--- src/rtl/if_fetch_ctrl_if.sv ---
// if_fetch_ctrl_if: fetch-stage control inputs and PC / IF/ID outputs bundled as one port
interface if_fetch_ctrl_if;
    logic        Stall;
    logic        Branch_taken;
    logic [31:0] Branch_target;
    logic        Jump;
    logic [25:0] Jump_index;
    logic [31:0] Instr_in;
    logic [31:0] Address_out;
    logic [31:0] IFID_instr;
    logic [31:0] IFID_pc4;
    logic        IFID_valid;
    modport master (
        output Stall, Branch_taken, Branch_target, Jump, Jump_index, Instr_in,
        input  Address_out, IFID_instr, IFID_pc4, IFID_valid
    );
    modport slave (
        input  Stall, Branch_taken, Branch_target, Jump, Jump_index, Instr_in,
        output Address_out, IFID_instr, IFID_pc4, IFID_valid
    );
endinterface

--- src/rtl/if_fetch_ctrl.sv ---
// if_fetch_ctrl: PC register, next-PC select (branch > jump > stall > sequential) and IF/ID register
module if_fetch_ctrl #(
    parameter logic [31:0] RESET_ADDR = 32'h0000_0000,
    parameter logic [31:0] NOP_WORD   = 32'h0000_0000
) (
    input logic           Clk,
    input logic           Reset,
    if_fetch_ctrl_if.slave bus
);
    logic [31:0] pc;
    logic [31:0] pc4;
    logic [31:0] ifid_instr;
    logic [31:0] ifid_pc4;
    logic        ifid_valid;
    logic [31:0] redirect_pc;
    logic        redirect;
    assign pc4         = pc + 32'd4;
    assign redirect    = bus.Branch_taken | bus.Jump;
    // The branch is older than the jump in ID, so its target wins; jumps use the PC+4 held in IF/ID
    assign redirect_pc = bus.Branch_taken ? (bus.Branch_target & ~32'd3)
                                          : {ifid_pc4[31:28], bus.Jump_index, 2'b00};
    // PC and IF/ID update: redirect flushes, stall freezes, otherwise advance and capture the fetch
    always_ff @(posedge Clk or posedge Reset) begin
        if (Reset) begin
            pc         <= RESET_ADDR;
            ifid_instr <= NOP_WORD;
            ifid_pc4   <= 32'd0;
            ifid_valid <= 1'b0;
        end else if (redirect) begin
            pc         <= redirect_pc;
            ifid_instr <= NOP_WORD;
            ifid_pc4   <= 32'd0;
            ifid_valid <= 1'b0;
        end else if (!bus.Stall) begin
            pc         <= pc4;
            ifid_instr <= bus.Instr_in;
            ifid_pc4   <= pc4;
            ifid_valid <= 1'b1;
        end
    end
    assign bus.Address_out = pc;
    assign bus.IFID_instr  = ifid_instr;
    assign bus.IFID_pc4    = ifid_pc4;
    assign bus.IFID_valid  = ifid_valid;
endmodule

--- src/flat_wrapper.sv ---
// flat-port wrapper written by rule: the top's interface ports become plain ports
module if_fetch_ctrl_flat 
#(
    parameter logic [31:0] RESET_ADDR = 32'h0000_0000,
    parameter logic [31:0] NOP_WORD   = 32'h0000_0000
)
  (Clk, Reset, bus_Stall, bus_Branch_taken, bus_Branch_target, bus_Jump, bus_Jump_index, bus_Instr_in, bus_Address_out, bus_IFID_instr, bus_IFID_pc4, bus_IFID_valid);
  if_fetch_ctrl_if bus_i ();
  input logic Clk;
  input logic Reset;
  input wire logic [$bits(bus_i.Stall)-1:0] bus_Stall;
  input wire logic [$bits(bus_i.Branch_taken)-1:0] bus_Branch_taken;
  input wire logic [$bits(bus_i.Branch_target)-1:0] bus_Branch_target;
  input wire logic [$bits(bus_i.Jump)-1:0] bus_Jump;
  input wire logic [$bits(bus_i.Jump_index)-1:0] bus_Jump_index;
  input wire logic [$bits(bus_i.Instr_in)-1:0] bus_Instr_in;
  output wire logic [$bits(bus_i.Address_out)-1:0] bus_Address_out;
  output wire logic [$bits(bus_i.IFID_instr)-1:0] bus_IFID_instr;
  output wire logic [$bits(bus_i.IFID_pc4)-1:0] bus_IFID_pc4;
  output wire logic [$bits(bus_i.IFID_valid)-1:0] bus_IFID_valid;
  assign bus_i.Stall = bus_Stall;
  assign bus_i.Branch_taken = bus_Branch_taken;
  assign bus_i.Branch_target = bus_Branch_target;
  assign bus_i.Jump = bus_Jump;
  assign bus_i.Jump_index = bus_Jump_index;
  assign bus_i.Instr_in = bus_Instr_in;
  assign bus_Address_out = bus_i.Address_out;
  assign bus_IFID_instr = bus_i.IFID_instr;
  assign bus_IFID_pc4 = bus_i.IFID_pc4;
  assign bus_IFID_valid = bus_i.IFID_valid;
  if_fetch_ctrl #(.RESET_ADDR(RESET_ADDR), .NOP_WORD(NOP_WORD)) u_core (.Clk(Clk), .Reset(Reset), .bus(bus_i));
endmodule
--- config.mk ---
export PLATFORM = ihp-sg13g2
export DESIGN_NAME = if_fetch_ctrl_flat
export DESIGN_NICKNAME = d
export VERILOG_FILES = /design/src/rtl/if_fetch_ctrl_if.sv /design/src/rtl/if_fetch_ctrl.sv /design/src/flat_wrapper.sv
export SDC_FILE = /design/constraint.sdc
export NUM_CORES = 1
export LEC_CHECK = 0
export ABC_AREA = 0
export BUFFER_PORTS_ARGS = -buffer_cell sg13g2_buf_1
export CAP_MARGIN = 20
export CORE_MARGIN = 20
export CORE_UTILIZATION = 55
export DETAILED_ROUTE_END_ITERATION = 7
export GPL_TIMING_DRIVEN = 0
export PLACE_DENSITY = 0.95
export SLEW_MARGIN = 20
export SYNTH_ARGS = -nofsm -noshare
export SYNTH_HDL_FRONTEND = slang
export SYNTH_SLANG_ARGS = --single-unit
--- constraint.sdc ---
create_clock -name Clk -period 5.6 [get_ports Clk]
set_input_delay 1.12 -clock Clk [delete_from_list [all_inputs] [get_ports Clk]]
set_output_delay 1.12 -clock Clk [all_outputs]
set_load 0.05 [all_outputs]
--- ihp-sg13g2_excerpts/config.mk ---
# Excerpt of ihp-sg13g2/config.mk
# A value set with ?= is a default, which the design's own settings replace.
export DONT_USE_CELLS += \
sg13g2_lgcp_1 \
sg13g2_sighold \
sg13g2_slgcp_1 \
sg13g2_dfrbp_2
export IO_PLACER_V ?= Metal2
export IO_PLACER_H ?= Metal3
export CORE_MARGIN ?= 17.5
export PLACE_DENSITY ?= 0.65
export MIN_ROUTING_LAYER    ?= Metal2
export MAX_ROUTING_LAYER    ?= Metal5
--- ihp-sg13g2_excerpts/tech.lef ---
# Excerpt of ihp-sg13g2/lef/sg13g2_tech.lef
LAYER Metal2
  TYPE ROUTING ;
  DIRECTION VERTICAL ;
  PITCH 0.48 ;
  WIDTH 0.20 ;
END Metal2
LAYER Metal3
  TYPE ROUTING ;
  DIRECTION HORIZONTAL ;
  PITCH 0.42 ;
  WIDTH 0.20 ;
END Metal3
LAYER Metal4
  TYPE ROUTING ;
  DIRECTION VERTICAL ;
  PITCH 0.48 ;
  WIDTH 0.20 ;
END Metal4
LAYER Metal5
  TYPE ROUTING ;
  DIRECTION HORIZONTAL ;
  PITCH 0.42 ;
  WIDTH 0.20 ;
END Metal5
# Excerpt of ihp-sg13g2/lef/sg13g2_stdcell.lef
SITE CoreSite
  CLASS CORE ;
  SIZE 0.48 BY 3.78 ;
END CoreSite
--- ihp-sg13g2_excerpts/setRC.tcl ---
# Excerpt of ihp-sg13g2/setRC.tcl
# Resistance in kohm and capacitance in pF, per um of wire. Final timing uses extracted values instead.
set_layer_rc -layer Metal2 -resistance 2.53519E-03 -capacitance 1.69121E-04
set_layer_rc -layer Metal3 -resistance 1.54329E-03 -capacitance 1.82832E-04
set_layer_rc -layer Metal4 -resistance 6.31424E-04 -capacitance 1.66454E-04
set_layer_rc -layer Metal5 -resistance 6.84051E-04 -capacitance 8.57431E-05
set_wire_rc -signal -resistance 2.07259E-03 -capacitance 1.73072E-04
set_wire_rc -clock -resistance 2.48603E-03 -capacitance 1.44812E-04
--- ihp-sg13g2_excerpts/cells.lib ---
/* An excerpt, not the whole library; the values are those that the flow read. Cells: for some kinds
   of gate, the type with the most instances after synthesis of run 1. Some cells of the worst setup
   path after layout of run 1 are included. Some of that path's arcs have their delay table, with
   only the index points near the path's slews and loads. The other tables are samples, cut to their
   first index points. Everything else is left out. */
/* ihp-sg13g2/lib/sg13g2_stdcell_typ_1p20V_25C.lib */
library (sg13g2_stdcell_typ_1p20V_25C) {
  delay_model : table_lookup;
  capacitive_load_unit (1,pf);
  leakage_power_unit : "1pW";
  time_unit : "1ns";
  voltage_unit : "1V";
  nom_temperature : 25;
  nom_voltage : 1.2;
  operating_conditions (sg13g2_stdcell_typ_1p20V_25C) {
    process : 1;
    temperature : 25;
    voltage : 1.2;
  }
  lu_table_template (TIMING_DELAY_7x7ds1) {
    variable_1 : input_net_transition;
    variable_2 : total_output_net_capacitance;
  }
  power_lut_template (passive_POWER_7x1ds1) {
    variable_1 : input_transition_time;
  }
  cell (sg13g2_a21oi_1) {
    area : 9.072;
    cell_leakage_power : 114.477;
    pin (Y) {
      direction : "output";
      function : "!((A1*A2)+B1)";
      max_capacitance : 0.3;
      timing () {
        related_pin : "A2";
        timing_sense : negative_unate;
        timing_type : combinational;
        cell_rise (TIMING_DELAY_7x7ds1) {
          index_1 ("0.0186, 0.0966");
          index_2 ("0.001, 0.0234, 0.039");
          values ( \
            "0.0549455, 0.186451, 0.276798", \
            "0.0831245, 0.219637, 0.310125" \
          );
        }
      }
    }
    pin (A1) {
      direction : "input";
      capacitance : 0.00301392;
      rise_capacitance : 0.00298592;
      fall_capacitance : 0.00304192;
    }
    pin (A2) {
      direction : "input";
      capacitance : 0.00304949;
      rise_capacitance : 0.00309582;
      fall_capacitance : 0.00300316;
    }
    pin (B1) {
      direction : "input";
      capacitance : 0.00287829;
      rise_capacitance : 0.0029488;
      fall_capacitance : 0.00280779;
    }
  }
  cell (sg13g2_buf_1) {
    area : 7.2576;
    cell_leakage_power : 110.317;
    pin (X) {
      direction : "output";
      function : "A";
      max_capacitance : 0.3;
      timing () {
        related_pin : "A";
        timing_sense : positive_unate;
        timing_type : combinational;
        cell_rise (TIMING_DELAY_7x7ds1) {
          index_1 ("0.0186, 0.0966, 0.174, 0.3294, 0.6408");
          index_2 ("0.001, 0.0234, 0.039, 0.0648");
          values ( \
            "0.0497009, 0.115315, 0.158891, 0.230819", \
            "0.0829743, 0.149228, 0.192875, 0.26469", \
            "0.103788, 0.170779, 0.214343, 0.286279", \
            "0.132908, 0.202704, 0.246186, 0.317797", \
            "0.172056, 0.249008, 0.292117, 0.363637" \
          );
        }
      }
    }
    pin (A) {
      direction : "input";
      capacitance : 0.00226339;
      rise_capacitance : 0.00229273;
      fall_capacitance : 0.00223405;
    }
  }
  cell (sg13g2_buf_2) {
    area : 9.072;
    pin (X) {
      direction : "output";
      function : "A";
      max_capacitance : 0.6;
      timing () {
        related_pin : "A";
        timing_sense : positive_unate;
        timing_type : combinational;
        cell_rise (TIMING_DELAY_7x7ds1) {
          index_1 ("0.0186, 0.0966, 0.174, 0.3294");
          index_2 ("0.001, 0.0468");
          values ( \
            "0.0560683, 0.126202", \
            "0.0935084, 0.164723", \
            "0.117733, 0.190429", \
            "0.152792, 0.229717" \
          );
        }
      }
    }
    pin (A) {
      direction : "input";
      capacitance : 0.00261926;
      rise_capacitance : 0.002663;
      fall_capacitance : 0.00257552;
    }
  }
  cell (sg13g2_dfrbpq_1) {
    area : 48.9888;
    cell_leakage_power : 510.516;
    pin (Q) {
      direction : "output";
      function : "IQ";
      max_capacitance : 0.3;
    }
    pin (CLK) {
      direction : "input";
      capacitance : 0.00276968;
      rise_capacitance : 0.00296935;
      fall_capacitance : 0.00253673;
      internal_power () {
        rise_power (passive_POWER_7x1ds1) {
          index_1 ("0.0186, 0.0966");
          values ( \
            "0.0110468, 0.0106605" \
          );
        }
      }
    }
    pin (D) {
      direction : "input";
      capacitance : 0.00141962;
      rise_capacitance : 0.00140953;
      fall_capacitance : 0.00142972;
    }
    pin (RESET_B) {
      direction : "input";
      capacitance : 0.00508666;
      rise_capacitance : 0.00509659;
      fall_capacitance : 0.00507838;
    }
    ff (IQ,IQN) {
      clear : "RESET_B'";
      clocked_on : "CLK";
      next_state : "D";
    }
  }
  cell (sg13g2_inv_1) {
    area : 5.4432;
    pin (Y) {
      direction : "output";
      function : "!(A)";
      max_capacitance : 0.3;
      timing () {
        related_pin : "A";
        timing_sense : negative_unate;
        timing_type : combinational;
        cell_rise (TIMING_DELAY_7x7ds1) {
          index_1 ("0.0966, 0.174, 0.3294");
          index_2 ("0.001, 0.0234");
          values ( \
            "0.0398334, 0.127379", \
            "0.0494593, 0.16103", \
            "0.06145, 0.213087" \
          );
        }
      }
    }
    pin (A) {
      direction : "input";
      capacitance : 0.00286745;
      rise_capacitance : 0.0029192;
      fall_capacitance : 0.00281571;
    }
  }
  cell (sg13g2_nand2_1) {
    area : 7.2576;
    cell_leakage_power : 81.2456;
    pin (Y) {
      direction : "output";
      function : "!(A*B)";
      max_capacitance : 0.3;
      timing () {
        related_pin : "B";
        timing_sense : negative_unate;
        timing_type : combinational;
        cell_fall (TIMING_DELAY_7x7ds1) {
          index_1 ("0.174, 0.3294");
          index_2 ("0.001, 0.0234");
          values ( \
            "0.0739712, 0.196359", \
            "0.0923331, 0.247586" \
          );
        }
      }
    }
    pin (A) {
      direction : "input";
      capacitance : 0.00288593;
      rise_capacitance : 0.00292764;
      fall_capacitance : 0.00284422;
    }
    pin (B) {
      direction : "input";
      capacitance : 0.00297812;
      rise_capacitance : 0.00309603;
      fall_capacitance : 0.0028602;
    }
  }
  cell (sg13g2_o21ai_1) {
    area : 9.072;
    cell_leakage_power : 126.64;
    pin (Y) {
      direction : "output";
      function : "!((A1+A2)*B1)";
      max_capacitance : 0.3;
    }
    pin (A1) {
      direction : "input";
      capacitance : 0.00337155;
      rise_capacitance : 0.00346418;
      fall_capacitance : 0.00327892;
    }
    pin (A2) {
      direction : "input";
      capacitance : 0.0033406;
      rise_capacitance : 0.00352754;
      fall_capacitance : 0.00315366;
    }
    pin (B1) {
      direction : "input";
      capacitance : 0.00320963;
      rise_capacitance : 0.00329962;
      fall_capacitance : 0.00311964;
    }
  }
}
* Use of the excerpt's cells after synthesis of run 1 *
cells by type
  library cell      count  total area (sq um)
  nand2_1           98     711.2
  dfrbpq_1          93     4,556.0
  a21oi_1           93     843.7
  o21ai_1           57     517.1
  buf_1             45     326.6
  buf_2             7      63.5
  inv_1             5      27.2
  other types (21)  156    1,837.6
  total             554    8,883.0

* Slew, load and delay along the final worst setup path of run 1 *
Extracted parasitics: loads include the wires, and delays are computed at the effective capacitance, not at the whole load.

launch
  path kind = input-to-reg
  arrival at the input port = 1.1200 ns

arcs
  library cell  timing arc  edge in and out  wire delay to the input (ns)  slew at the input (ns)  fanout  output load (pF)  arc delay (ns)
  buf_1         A to X      fall to fall     0.0000                        0.0001                  6       0.0357            0.1268
  inv_1         A to Y      fall to rise     0.0008                        0.1156                  3       0.0162            0.1054
  buf_2         A to X      rise to rise     0.0003                        0.0901                  3       0.0160            0.1136
  buf_1         A to X      rise to rise     0.0001                        0.0450                  8       0.0426            0.1801
  buf_1         A to X      rise to rise     0.0006                        0.1785                  3       0.0151            0.1466
  buf_1         A to X      rise to rise     0.0002                        0.0721                  8       0.0444            0.1964
  buf_2         A to X      rise to rise     0.0003                        0.1857                  3       0.0268            0.1613
  buf_1         A to X      rise to rise     0.0002                        0.0681                  8       0.0553            0.2251
  nand2_1       B to Y      rise to fall     0.0014                        0.2296                  1       0.0060            0.1103
  a21oi_1       A2 to Y     fall to rise     0.0001                        0.0686                  1       0.0063            0.1049

end of the path
  arrival time = 2.5944 ns
  data required time = 5.8061 ns
  slack = 3.2116 ns

==> flow_summary.rst, run 1 <==
.. list-table::
   :header-rows: 1

   * - Metric
     - Value
   * - Fmax
     - 418.7 MHz
   * - Antenna fix cells
     - 0
   * - Global routing usage summed across all routing layers
     - approximately an eighth
   * - Cts bufs inserted
     - 17
   * - Largest area contributor in the netlist
     - dfrbpq_1
   * - Power Dens Cells
     - 142.0 nW/um^2
   * - Syn_area_per_cell
     - 16.03 um^2
   * - Endpoints failing setup
     - 0
   * - Number of cells upsized or downsized after cts
     - 0
   * - Starting Density
     - 57.95%
   * - Routed length on Metal2
     - between 10000 and 15000 um
   * - Worst Hold Path Cells
     - 2
   * - WHS Endpoint
     - u_core.bus.IFID_pc4[3]
   * - Number of well-tap cells placed
     - 0
   * - Worst setup SP type
     - primary input
   * - Total clock sinks
     - 93
   * - Final Hold Violating Endpoints
     - 0
   * - Arrival @ worst endpoint
     - 2.59 ns
   * - Fraction of layout cells with a size suffix above 1
     - 3.813%
   * - Final period utilization
     - 42.65%
   * - Worst max-slew margin expressed relative to the limit
     - 85.64%
   * - Largest driver fanout on the critical path
     - 8
   * - Clock transition at the register clock pins on the worst setup and hold paths after CTS
     - 0.04 ns
   * - Total gr overflow
     - 0
   * - Vias in the first global route
     - 5144
   * - Post-route clock skew
     - 0.01001 ns
   * - Setup repair after global routing missed its margin
     - false
   * - Worst hold path type
     - flop to flop
   * - Critical Setup Path Class
     - primary input to flop
   * - Weighted congestion reported at the end of routability-driven placement
     - 0.6064
   * - Via density per instance
     - 6.328
   * - Cell at the root of the clock tree
     - buf_4
   * - Metal4 wirelength from detailed routing
     - 1560 um
   * - Quantity of hold-fixing buffers added after cts
     - 0
   * - Proportion of synthesized chip area in sequential cells
     - roughly half
   * - Most used cell, CP
     - buf_1
   * - Failing checks
     - fanout limit
   * - I/O pin count
     - 192
   * - H-tree depth
     - 4
   * - Number of antenna violations at the first check in global routing
     - 0
   * - Number of max-fanout violations in the final report
     - 1
   * - Port bufs
     - 182
   * - Final WL
     - 25190 um
   * - DRC violations left
     - 0
   * - Number of optimization iterations in the first detailed-route pass
     - 5
   * - Synthesized cell area
     - 8883 um^2
   * - Critical path capture point type
     - flop
   * - Time the worst path needs with I/O delays and setup
     - 2.388 ns
   * - Final TNS setup
     - 0 ns
   * - Routed WL per cell
     - ~31 um
   * - Gate Count Post-Synth
     - between 500 and 600
   * - Initial DRC count
     - 359
   * - Number of vias after detailed routing
     - roughly 5000
   * - Global-route wire length before repair
     - 37600 um
   * - Count leader, synth
     - nand2_1
   * - Data required time of the critical path
     - 5.81 ns
   * - Number of storage elements in the synthesis netlist
     - slightly above 90
   * - Pin count of the biggest net entering global routing
     - 17
   * - Fillcell total
     - a little over 700
   * - Outcome
     - finished, violations left
   * - Post-CTS setup buffer count
     - 0
   * - Prevailing post-synth register cell
     - dfrbpq_1
   * - Longest individual stage delay on the worst path
     - 0.23 ns
   * - Final core utilization
     - ~70%
   * - Worst-path cell chain
     - buf_1 -> inv_1 -> buf_2 -> buf_1 -> buf_1 -> buf_1 -> buf_2 -> buf_1 -> nand2_1 -> a21oi_1
   * - Worst slack at placement
     - 2.922 ns
   * - Overall die height
     - between 150 and 200 um
   * - Max-cap viol count
     - 0
   * - DR WL Metal3
     - 11550 um
   * - Worst-case vdd ir drop
     - 0.004554 V
   * - Placeable core region
     - 15330 um^2
   * - Transition time at the pin with the least slew margin
     - 0.3600 ns
   * - Net count reported at finish
     - approximately 900
   * - Leakage power of the design
     - 329.9 nW
   * - Standard cell with the maximum stage delay on the critical path
     - buf_1
   * - Minimum setup slack among reg-to-reg paths
     - ~3.8 ns
   * - Cell count of the worst reg-to-reg path
     - 9
   * - RR Endpoint
     - u_core.bus.Address_out[26]
   * - P&R area growth vs syn
     - 24.12%
   * - Leading post-synthesis cells by cell area
     - dfrbpq_1, a21oi_1, nand2_1
   * - CTS tree
     - built
   * - Final Max Slew Viols
     - 0
   * - Buffers from clock root to sink, at most
     - 2
   * - Fraction of post-synthesis cell area in the top cell type by area
     - 51.29%
   * - Worst Slack Setup Final
     - 3.212 ns
   * - Buffers plus inverters on the worst setup path
     - 8
   * - Clock network latency to the later pin of the worst-skew pair
     - about 0.34 ns
   * - Total power
     - about 1.6 mW
   * - Cell class contributing the biggest share of worst-path delay
     - buffers and inverters
   * - Number of distinct library cell variants in the gate-level netlist after synthesis
     - 28
   * - Top cells by instance count after synthesis
     - nand2_1, a21oi_1, dfrbpq_1, o21ai_1, buf_1
   * - Chip width
     - 167.1 um
   * - Hold wc startpoint
     - u_core.bus.IFID_pc4[3]
   * - Synth warnings
     - 1
   * - Post-route ant nets
     - 0
   * - Row cnt
     - 32
   * - Total die area
     - 27920 um^2
   * - R2r startpoint
     - u_core.bus.Address_out[2]
   * - Estimated wirelength of the detail-placed design
     - between 20000 and 25000 um
## sequential cells by signal (all words and copies together) (netlist names)
signal	count
u_core.bus.IFID_instr	32
u_core.bus.IFID_pc4	30
u_core.bus.Address_out	30
u_core.bus.IFID_valid	1
## placed cells by master, fill, tap and decap left out
cell        n
buf_8      19
nor4_2      2
dfrbpq_1   93
nor4_1      1
and4_1      2
buf_2       7
or2_1       2
and3_1      3
nand2b_1    2
and2_1      7
or4_1       1
buf_1     281
o21ai_1    57
nand3b_1   17
nand3_1    22
buf_4       3
inv_1       8
tielo       4
nor2_1     14
mux2_1      2
a21oi_1    93
nand2_1    98
nor2b_1    10
nor3_1      3
xor2_1     28
nand4_1    12
a22oi_1     9
xnor2_1    13
## how the worst max path moves through the flow
stage / from / end / slack [ns] / cells past startpoint
after detailed placement: bus_Stall / u_core.bus.IFID_instr[2] / 2.92 / 10
final: bus_Stall / u_core.bus.IFID_instr[3] / 3.21 / 10
after global routing: bus_Stall / u_core.bus.IFID_instr[3] / 3.11 / 10
after CTS: bus_Stall / u_core.bus.IFID_instr[3] / 3.25 / 10
after floorplan: Reset / u_core.bus.Address_out[10] / 2.67 / 1
after global placement: Reset / u_core.bus.IFID_pc4[27] / 2.08 / 2
## worst reg2reg max path, stage by stage, from the launching register on
cell and delay, ns:
dfrbpq_1 0.20, buf_8 0.09, nand4_1 0.14, buf_4 0.13, nor4_2 0.33, buf_8 0.16
buf_1 0.18, nand4_1 0.19, xor2_1 0.14, o21ai_1 0.09
## stage by stage
stage | cell area, um^2 | hold slack (ns) | cells
final | 11030 | 0.2928 | 813
after global routing | 11030 | 0.3124 | 813
after CTS | 11030 | 0.2944 | 813
after detailed placement | 10620 | 0.2844 | 793
after global placement | 10230 | 0.2791 | 739
after floorplan | 8905 | 0.4194 | 557
## metal layers
layer / part of all wire (%) / vias to the layer above / track usage (%)
Metal1: - / 2472 / -
Metal2: 48 / 2403 / 29.40
Metal3: 46 / 261 / 18.92
Metal4: 6.2 / 9 / 0.9463
Metal5: 0.31 / - / 0
## kinds of logic (layout without fill, tap and decap cells)
group	count (synthesis)	count (layout)	synth area share, %
DFF	93	93	51.29
other	1	4	0.08170
muxes	2	2	0.4085
and+or+nand+nor	196	196	19.28
xor gates and xnor gates	41	41	6.700
AOI/OAI and AO/OA	159	159	16.42
buffers and inverters	62	318	5.821
## cell type report
| type | instances | area [um^2] | share of cell area (%) |
|---|---|---|---|
| plain buffers | 57 | 489.9 | 4.443 |
| clock buffers | 17 | 391.9 | 3.554 |
| clock inverters | 3 | 16.33 | 0.1481 |
| inverters | 5 | 27.22 | 0.2468 |
| multi-input cells | 398 | 3803 | 34.49 |
| flip-flops and latches | 93 | 4556 | 41.32 |
| tie cells | 4 | 29.03 | 0.2633 |
| repair buffers | 236 | 1713 | 15.53 |
## power by group
| group | switching, mW | internal, mW |
|---|---|---|
| clock | 0.166 | 0.217 |
| combinational | 0.156 | 0.0657 |
| sequential | 0.0234 | 0.937 |
| total | 0.346 | 1.22 |
No activity file was read; power rests on OpenSTA's default activity.
==> inputs of run 2 (changes only) <==
--- a/config.mk
+++ b/config.mk
@@ -9,10 +9,10 @@
 export BUFFER_PORTS_ARGS = -buffer_cell sg13g2_buf_1
 export CAP_MARGIN = 20
 export CORE_MARGIN = 20
-export CORE_UTILIZATION = 55
+export CORE_UTILIZATION = 51
 export DETAILED_ROUTE_END_ITERATION = 7
 export GPL_TIMING_DRIVEN = 0
-export PLACE_DENSITY = 0.95
+export PLACE_DENSITY = 0.91
 export SLEW_MARGIN = 20
 export SYNTH_ARGS = -nofsm -noshare
 export SYNTH_HDL_FRONTEND = slang
==> constraint.sdc (replaced) <==
create_clock -name Clk -period 2.4 [get_ports Clk]
set_input_delay 0.48 -clock Clk [delete_from_list [all_inputs] [get_ports Clk]]
set_output_delay 0.48 -clock Clk [all_outputs]
set_load 0.05 [all_outputs]
==> run 2 against run 1 <==
Worst setup slack worse by 2.6 ns. Final cell count up 0.25%. Sequential cell count unchanged. Count of clock-buffer cells in the layout unchanged. Wire length down 0.43%. Combinational power up 130%. Register-to-register slack worse by 3.2 ns. Sequential share of layout area down 0.054 points. The run still ends with fanout limit unresolved. Clock power up 130%. Largest cell class unchanged.
==> flow_summary.rst, run 2 (same netlist as run 1, synthesis figures left out) <==
.. list-table::
   :header-rows: 1

   * - Metric
     - Value
   * - Number of antenna violations at the first check in global routing
     - 0 (unchanged)
   * - P&R area growth vs syn
     - 24.28%
   * - Final WL
     - 25080 um (-0.43%)
   * - Total die area
     - 29580 um^2 (+5.9%)
   * - Via density per instance
     - 6.120 (-3.3%)
   * - Cell at the root of the clock tree
     - buf_4
   * - Leakage power of the design
     - 419.1 nW (+27%)
   * - Global-route wire length before repair
     - 36700 um (-2.4%)
   * - Post-CTS setup buffer count
     - 0 (unchanged)
   * - Largest driver fanout on the critical path
     - 8 (unchanged)
   * - Quantity of hold-fixing buffers added after cts
     - 0 (unchanged)
   * - Gate power share
     - 14.2% (about the same)
   * - Number of max-fanout violations in the final report
     - 1 (unchanged)
   * - Internal Power
     - 2.847 mW (+130%)
   * - Port bufs
     - 182 (unchanged)
   * - Critical Setup Path Class
     - flop to flop
   * - Longest individual stage delay on the worst path
     - 0.38 ns (+0.15 ns)
   * - Number of vias after detailed routing
     - 4988 (-3.1%)
   * - Clock network latency to the later pin of the worst-skew pair
     - 0.34 ns (about the same)
   * - Fmax
     - 564.3 MHz
   * - Sequential share of power
     - 61.6% (+0.3 points)
   * - Routed WL per cell
     - 30.77 um (-0.68%)
   * - Power Dens Cells
     - 329.7 nW/um^2 (+130%)
   * - Post-Route Hold Slack
     - 0.2953 ns (+0.002520 ns)
   * - Setup repair after global routing missed its margin
     - false
   * - Failing checks
     - fanout limit
   * - Fillcell total
     - 876 (+23%)
   * - Placeable core region
     - 16900 um^2 (+10%)
   * - Cts bufs inserted
     - 17 (unchanged)
   * - Vias in the first global route
     - 4949 (-3.8%)
   * - Weighted congestion reported at the end of routability-driven placement
     - 0.5951 (-1.9%)
   * - CTS tree
     - built
   * - Post-route clock skew
     - 0.004466 ns (-0.005544 ns)
   * - Pin count of the biggest net entering global routing
     - 17 (unchanged)
   * - Post-route ant nets
     - 0 (unchanged)
   * - Chip width
     - 172.0 um (+2.9%)
   * - Number of well-tap cells placed
     - 0 (unchanged)
   * - Worst-path cell chain
     - nand4_1 -> nor4_2 -> buf_8 -> buf_1 -> nand4_1 -> xor2_1 -> o21ai_1
   * - Worst hold path type
     - flop to flop
   * - I/O pin count
     - 192 (unchanged)
   * - Critical path capture point type
     - flop
   * - Final Max Slew Viols
     - 0 (unchanged)
   * - Endpoints failing setup
     - 0 (unchanged)
   * - Antenna fix cells
     - 0 (unchanged)
   * - Fraction of layout cells with a size suffix above 1
     - 3.804% (-0.0094 points)
   * - Max-cap viol count
     - 0 (unchanged)
   * - Worst-case vdd ir drop
     - 0.006658 V (+46%)
   * - Estimated wirelength of the detail-placed design
     - 20840 um (+1.8%)
   * - Final core utilization
     - 65.32% (-6.6 points)
   * - Worst setup SP type
     - flop
   * - Starting Density
     - 52.55% (-5.4 points)
   * - Time the worst path needs with I/O delays and setup
     - 1.772 ns
   * - Most used cell, CP
     - nand4_1
   * - Switching portion of total power
     - 21.78% (-0.29 points)
   * - Final period utilization
     - 73.83%
   * - Initial DRC count
     - 284 (-21%)
   * - Leading cell types in the layout, fill and taps excluded
     - buf_1, nand2_1, a21oi_1, dfrbpq_1, o21ai_1
   * - Standard cell with the maximum stage delay on the critical path
     - nor4_2
   * - Row cnt
     - 34 (+6.3%)
   * - DRC violations left
     - 0 (unchanged)
   * - Clock Power Share
     - 24.3% (-0.2 points)
   * - Total clock sinks
     - 93 (unchanged)
   * - Global routing usage summed across all routing layers
     - 11.34% (-0.64 points)
   * - Clock transition at the register clock pins on the worst setup and hold paths after CTS
     - 0.04 ns (about the same)
   * - Overall die height
     - 172.0 um (+2.9%)
   * - Buffers from clock root to sink, at most
     - 2 (unchanged)
   * - Number of cells upsized or downsized after cts
     - 0 (unchanged)
   * - Arrival @ worst endpoint
     - 1.98 ns (-0.61 ns)
   * - Outcome
     - finished, violations left
   * - Worst max-slew margin expressed relative to the limit
     - 85.41% (-0.23 points)
   * - Transition time at the pin with the least slew margin
     - 0.3657 ns (+0.005674 ns)
   * - Total gr overflow
     - 0 (unchanged)
   * - Net count reported at finish
     - 909 (+0.22%)
   * - Switching power summed over all nets
     - 792.9 uW (+130%)
   * - H-tree depth
     - 4 (unchanged)
   * - Number of flip-flops in the largest register
     - 32 (unchanged)
   * - Final Hold Violating Endpoints
     - 0 (unchanged)
   * - Data required time of the critical path
     - 2.61 ns (-3.20 ns)
   * - Most frequent standard cell in the layout excluding fill and tap cells
     - buf_1
   * - Number of optimization iterations in the first detailed-route pass
     - 5 (unchanged)
[run 2: per-stage QoR]
stage	setup TNS (ns)	std cells	power [mW]	setup WS, ns	area (um^2)
floorplan	0	557	2.597	0.1073	8905
finish	0	815	3.640	0.6280	11040
global route	0	815	3.744	0.5309	11040
detailed placement	0	795	2.773	0.2829	10630
global placement	-48.08	739	2.749	-0.5352	10230
CTS	0	815	3.649	0.6228	11040
[run 2: layout make-up]
type | instances | area [um^2] | share of cell area, %
Tie cell | 4 | 29.03 | 0.2629
Timing Repair Buffer | 238 | 1727 | 15.65
Clock inverter | 3 | 16.33 | 0.1479
Buffer | 57 | 489.9 | 4.437
Clock buffer | 17 | 391.9 | 3.550
Sequential cell | 93 | 4556 | 41.27
Multi-Input combinational cell | 398 | 3803 | 34.45
Inverter | 5 | 27.22 | 0.2465
[run 2: path summary, 6_finish.rpt]
check,slack [ns],cells after the start,end,startpoint
setup reg to reg,0.63,7,u_core.bus.Address_out[26],u_core.bus.Address_out[9]
setup / recovery,0.63,7,u_core.bus.Address_out[26],u_core.bus.Address_out[9]
min in group asynchronous,0.61,3,u_core.bus.IFID_pc4[31],Reset
hold reg to reg,0.30,2,u_core.bus.IFID_pc4[3],u_core.bus.IFID_pc4[3]
hold / removal,0.30,2,u_core.bus.IFID_pc4[3],u_core.bus.IFID_pc4[3]
max in group asynchronous,1.00,6,u_core.bus.IFID_instr[4],Reset
[run 2: routing by layer]
layer | up-vias | track usage (%) | routed length (um)
Metal1 | 2484 | - | -
Metal2 | 2285 | 28.58 | 12150
Metal3 | 214 | 17.92 | 11450
Metal4 | 5 | 0.09350 | 1460
Metal5 | - | 0 | 20
[run 2: worst max-delay path, delay by kind of cell, from the launching register on]
family	cells	cell delay [ns]
AO/OA/AOI/OAI	1	0.08
XOR/XNOR	1	0.14
buffers and inverters	2	0.33
flip-flops	1	0.26
AND/OR/NAND/NOR	3	0.83
[run 2: power by group through the flow]
| stage | Sequential (mW) | Combinational (mW) | Clock, mW |
|---|---|---|---|
| 5_1_grt | 2.25 | 0.555 | 0.944 |
| 6_report | 2.24 | 0.516 | 0.884 |
| 2_1_floorplan | 2.40 | 0.201 | 0 |
| 4_1_cts | 2.24 | 0.516 | 0.894 |
| 3_3_place_gp | 2.27 | 0.481 | 0 |
| 3_5_place_dp | 2.26 | 0.513 | 0 |
==> inputs of run 3 (changes only) <==
==> constraint.sdc (replaced) <==
create_clock -name Clk -period 1.7 [get_ports Clk]
set_input_delay 0.34 -clock Clk [delete_from_list [all_inputs] [get_ports Clk]]
set_output_delay 0.34 -clock Clk [all_outputs]
set_load 0.05 [all_outputs]
==> run 3 against run 2 <==
The run still ends with fanout limit unresolved. Register-to-register slack lost 0.48 ns. First-iteration DRC count is 2.1% lower. Core utilization up 0.075 points. Clock skew up 0.0026 ns. Sequential cell count is the same. Cell area rose by 0.12%. Die area unchanged. Clock power grew 43%. Via count fell by 0.98%. Wire length fell by 0.75%. Power increased by 42%.
==> flow_summary.rst, run 3 (same netlist as run 1, synthesis figures left out) <==
.. list-table::
   :header-rows: 1

   * - Metric
     - Value
   * - Port bufs
     - 182 (unchanged)
   * - Buffers from clock root to sink, at most
     - 2 (unchanged)
   * - Cell count of the worst reg-to-reg path
     - 8 (+1)
   * - CTS tree
     - built
   * - Worst slack at placement
     - -0.2310 ns (-0.5138 ns)
   * - Final cell area excluding filler cells
     - 11050 um^2 (+0.12%)
   * - Placed Instances
     - 795 (unchanged)
   * - Final TNS setup
     - 0 ns (unchanged)
   * - Critical Setup Path Class
     - flop to flop
   * - Fmax
     - 643.9 MHz (+14%)
   * - Cts bufs inserted
     - 17 (unchanged)
   * - Fraction of layout cells with a size suffix above 1
     - 4.167% (+0.36 points)
   * - Worst max-slew margin expressed relative to the limit
     - 87.44% (+2.0 points)
   * - Placed cell area
     - 10630 um^2 (about the same)
   * - Leakage power of the design
     - 421.4 nW (+0.55%)
   * - Pin count of the biggest net entering global routing
     - 17 (unchanged)
   * - Overall die height
     - 172.0 um (unchanged)
   * - Post-route clock skew
     - 0.007037 ns (+0.002571 ns)
   * - Number of well-tap cells placed
     - 0 (unchanged)
   * - Gate power share
     - 14.2% (about the same)
   * - Net count reported at finish
     - 910 (+0.11%)
   * - Global routing usage summed across all routing layers
     - 11.29% (-0.054 points)
   * - Row cnt
     - 34 (unchanged)
   * - Transition time at the pin with the least slew margin
     - 0.3150 ns (-0.05071 ns)
   * - Clock transition at the register clock pins on the worst setup and hold paths after CTS
     - 0.04 ns (about the same)
   * - Estimated wirelength of the detail-placed design
     - 20560 um (-1.4%)
   * - Switching power summed over all nets
     - 1.137 mW (+43%)
   * - Post-route ant nets
     - 0 (unchanged)
   * - Critical path capture point type
     - flop
   * - Routed WL per cell
     - 30.51 um (-0.87%)
   * - Non-filler cells in the finished layout
     - 816 (+0.12%)
   * - Startpoint of the most critical setup path
     - u_core.bus.Address_out[4]
   * - Chip width
     - 172.0 um (unchanged)
   * - Internal Power
     - 4.019 mW (+41%)
   * - P&R area growth vs syn
     - 24.43%
   * - I/O pin count
     - 192 (unchanged)
   * - Final period utilization
     - 91.36% (+18 points)
   * - Outcome
     - finished, violations left
   * - Number of flip-flops in the largest register
     - 32 (unchanged)
   * - Leading cell types in the layout, fill and taps excluded
     - buf_1, nand2_1, a21oi_1, dfrbpq_1, o21ai_1
   * - Minimum setup slack among reg-to-reg paths
     - 0.15 ns (-0.48 ns)
   * - Failing checks
     - fanout limit
   * - Number of max-fanout violations in the final report
     - 1 (unchanged)
   * - Final WL
     - 24890 um (-0.75%)
   * - Data required time of the critical path
     - 1.92 ns (-0.69 ns)
   * - Switching portion of total power
     - 22.04% (+0.26 points)
   * - Setup repair after global routing missed its margin
     - false
   * - Starting Density
     - 52.55% (unchanged)
   * - Worst Hold Path Cells
     - 3 (+1)
   * - Worst Slack Setup Final
     - 0.1468 ns (-0.4812 ns)
   * - Initial DRC count
     - 278 (-2.1%)
   * - Sequential share of power
     - 61.3% (-0.3 points)
   * - Clock Power Share
     - 24.5% (+0.2 points)
   * - Final Hold Violating Endpoints
     - 0 (unchanged)
   * - Total clock sinks
     - 93 (unchanged)
   * - Capturing instance or port of the critical path
     - u_core.bus.Address_out[31]
   * - Placeable core region
     - 16900 um^2 (unchanged)
   * - Worst-case vdd ir drop
     - 0.006645 V (-0.19%)
   * - Power Dens Cells
     - 466.5 nW/um^2 (+41%)
   * - Final Max Slew Viols
     - 0 (unchanged)
   * - Vias in the first global route
     - 4841 (-2.2%)
   * - Number of antenna violations at the first check in global routing
     - 0 (unchanged)
   * - Time the worst path needs with I/O delays and setup
     - 1.553 ns (-0.2188 ns)
   * - Clock network latency to the later pin of the worst-skew pair
     - 0.34 ns (about the same)
   * - Worst hold path type
     - primary input to flop
   * - DRC violations left
     - 0 (unchanged)
   * - Weighted congestion reported at the end of routability-driven placement
     - 0.5985 (+0.57%)
   * - Worst setup SP type
     - flop
   * - Arrival @ worst endpoint
     - 1.77 ns (-0.21 ns)
   * - Global-route wire length before repair
     - 36180 um (-1.4%)
   * - Largest driver fanout on the critical path
     - 8 (unchanged)
   * - Cell at the root of the clock tree
     - buf_4
   * - Total die area
     - 29580 um^2 (unchanged)
   * - Antenna fix cells
     - 0 (unchanged)
   * - Total gr overflow
     - 0 (unchanged)
   * - Endpoints failing setup
     - 0 (unchanged)
   * - H-tree depth
     - 4 (unchanged)
   * - Max-cap viol count
     - 0 (unchanged)
   * - R2r startpoint
     - u_core.bus.Address_out[4]
   * - Number of optimization iterations in the first detailed-route pass
     - 4 (-1)
   * - Via density per instance
     - 6.053 (-1.1%)
   * - Most frequent standard cell in the layout excluding fill and tap cells
     - buf_1
   * - Number of vias after detailed routing
     - 4939 (-0.98%)
   * - RR Endpoint
     - u_core.bus.Address_out[31]
-- run 3: area by class of cell --
cell class	instances	area (um^2)
clock inverters	3	16.33
repair buffers	239	1738
inverters	5	29.03
flip-flops and latches	93	4556
clock buffers	17	391.9
multi-input cells	398	3803
fillers	870	5850
plain buffers	57	489.9
tie cells	4	29.03
-- run 3: timing repair --
item | in CTS | in global routing
setup buffers | 1 | 0
setup endpoints to repair | 2 | 5
gates resized for setup | 0 | 2
pin swaps | 1 | 1
cloned | 0 | 0
hold buffers | 0 | 0
-- run 3: routing by layer --
metal	wire, um	vias to the layer above	global-route usage [%]	share of wire, %
Metal1	-	2485	-	-
Metal5	0	-	0	0
Metal3	11660	190	18.28	47
Metal4	1078	0	0.01558	4.3
Metal2	12150	2264	27.94	49
-- run 3: critical path, stage by stage, from the launching register on --
cell      delay (ns)
dfrbpq_1        0.25
nand4_1         0.16
buf_4           0.13
nor4_2          0.15
buf_2           0.13
buf_1           0.18
nand3_1         0.18
or4_1           0.22
nand3_1         0.04
-- run 3: worst min path at each step --
stage	end	slack (ns)	startpoint
2_1_floorplan	u_core.bus.IFID_instr[10]	0.42	u_core.bus.IFID_instr[10]
4_1_cts	u_core.bus.IFID_instr[29]	0.16	bus_Instr_in[29]
3_5_place_dp	u_core.bus.IFID_instr[28]	0.29	u_core.bus.IFID_instr[28]
3_3_place_gp	u_core.bus.IFID_instr[16]	0.28	u_core.bus.IFID_instr[16]
5_1_grt	u_core.bus.IFID_instr[6]	0.15	bus_Instr_in[6]
6_report	u_core.bus.Address_out[3]	0.17	bus_Branch_target[3]
-- run 3: power groups by stage --
| stage | clock, mW | combinational (mW) | sequential [mW] |
|---|---|---|---|
| after floorplan | 0 | 0.283 | 3.37 |
| final | 1.26 | 0.730 | 3.16 |
| after CTS | 1.27 | 0.728 | 3.16 |
| after global routing | 1.35 | 0.784 | 3.17 |
| after global placement | 0 | 0.680 | 3.19 |
| after detailed placement | 0 | 0.725 | 3.19 |
-- run 3: metrics by stage --
stage / util, % / power (mW) / hold WS [ns]
6_report: 65.39 / 5.156 / 0.1699
5_1_grt: 65.39 / 5.307 / 0.1502
4_1_cts: 65.37 / 5.161 / 0.1559
3_5_place_dp: 62.91 / 3.914 / 0.2883
3_3_place_gp: 60.51 / 3.870 / 0.2786
2_1_floorplan: - / 3.658 / 0.4194
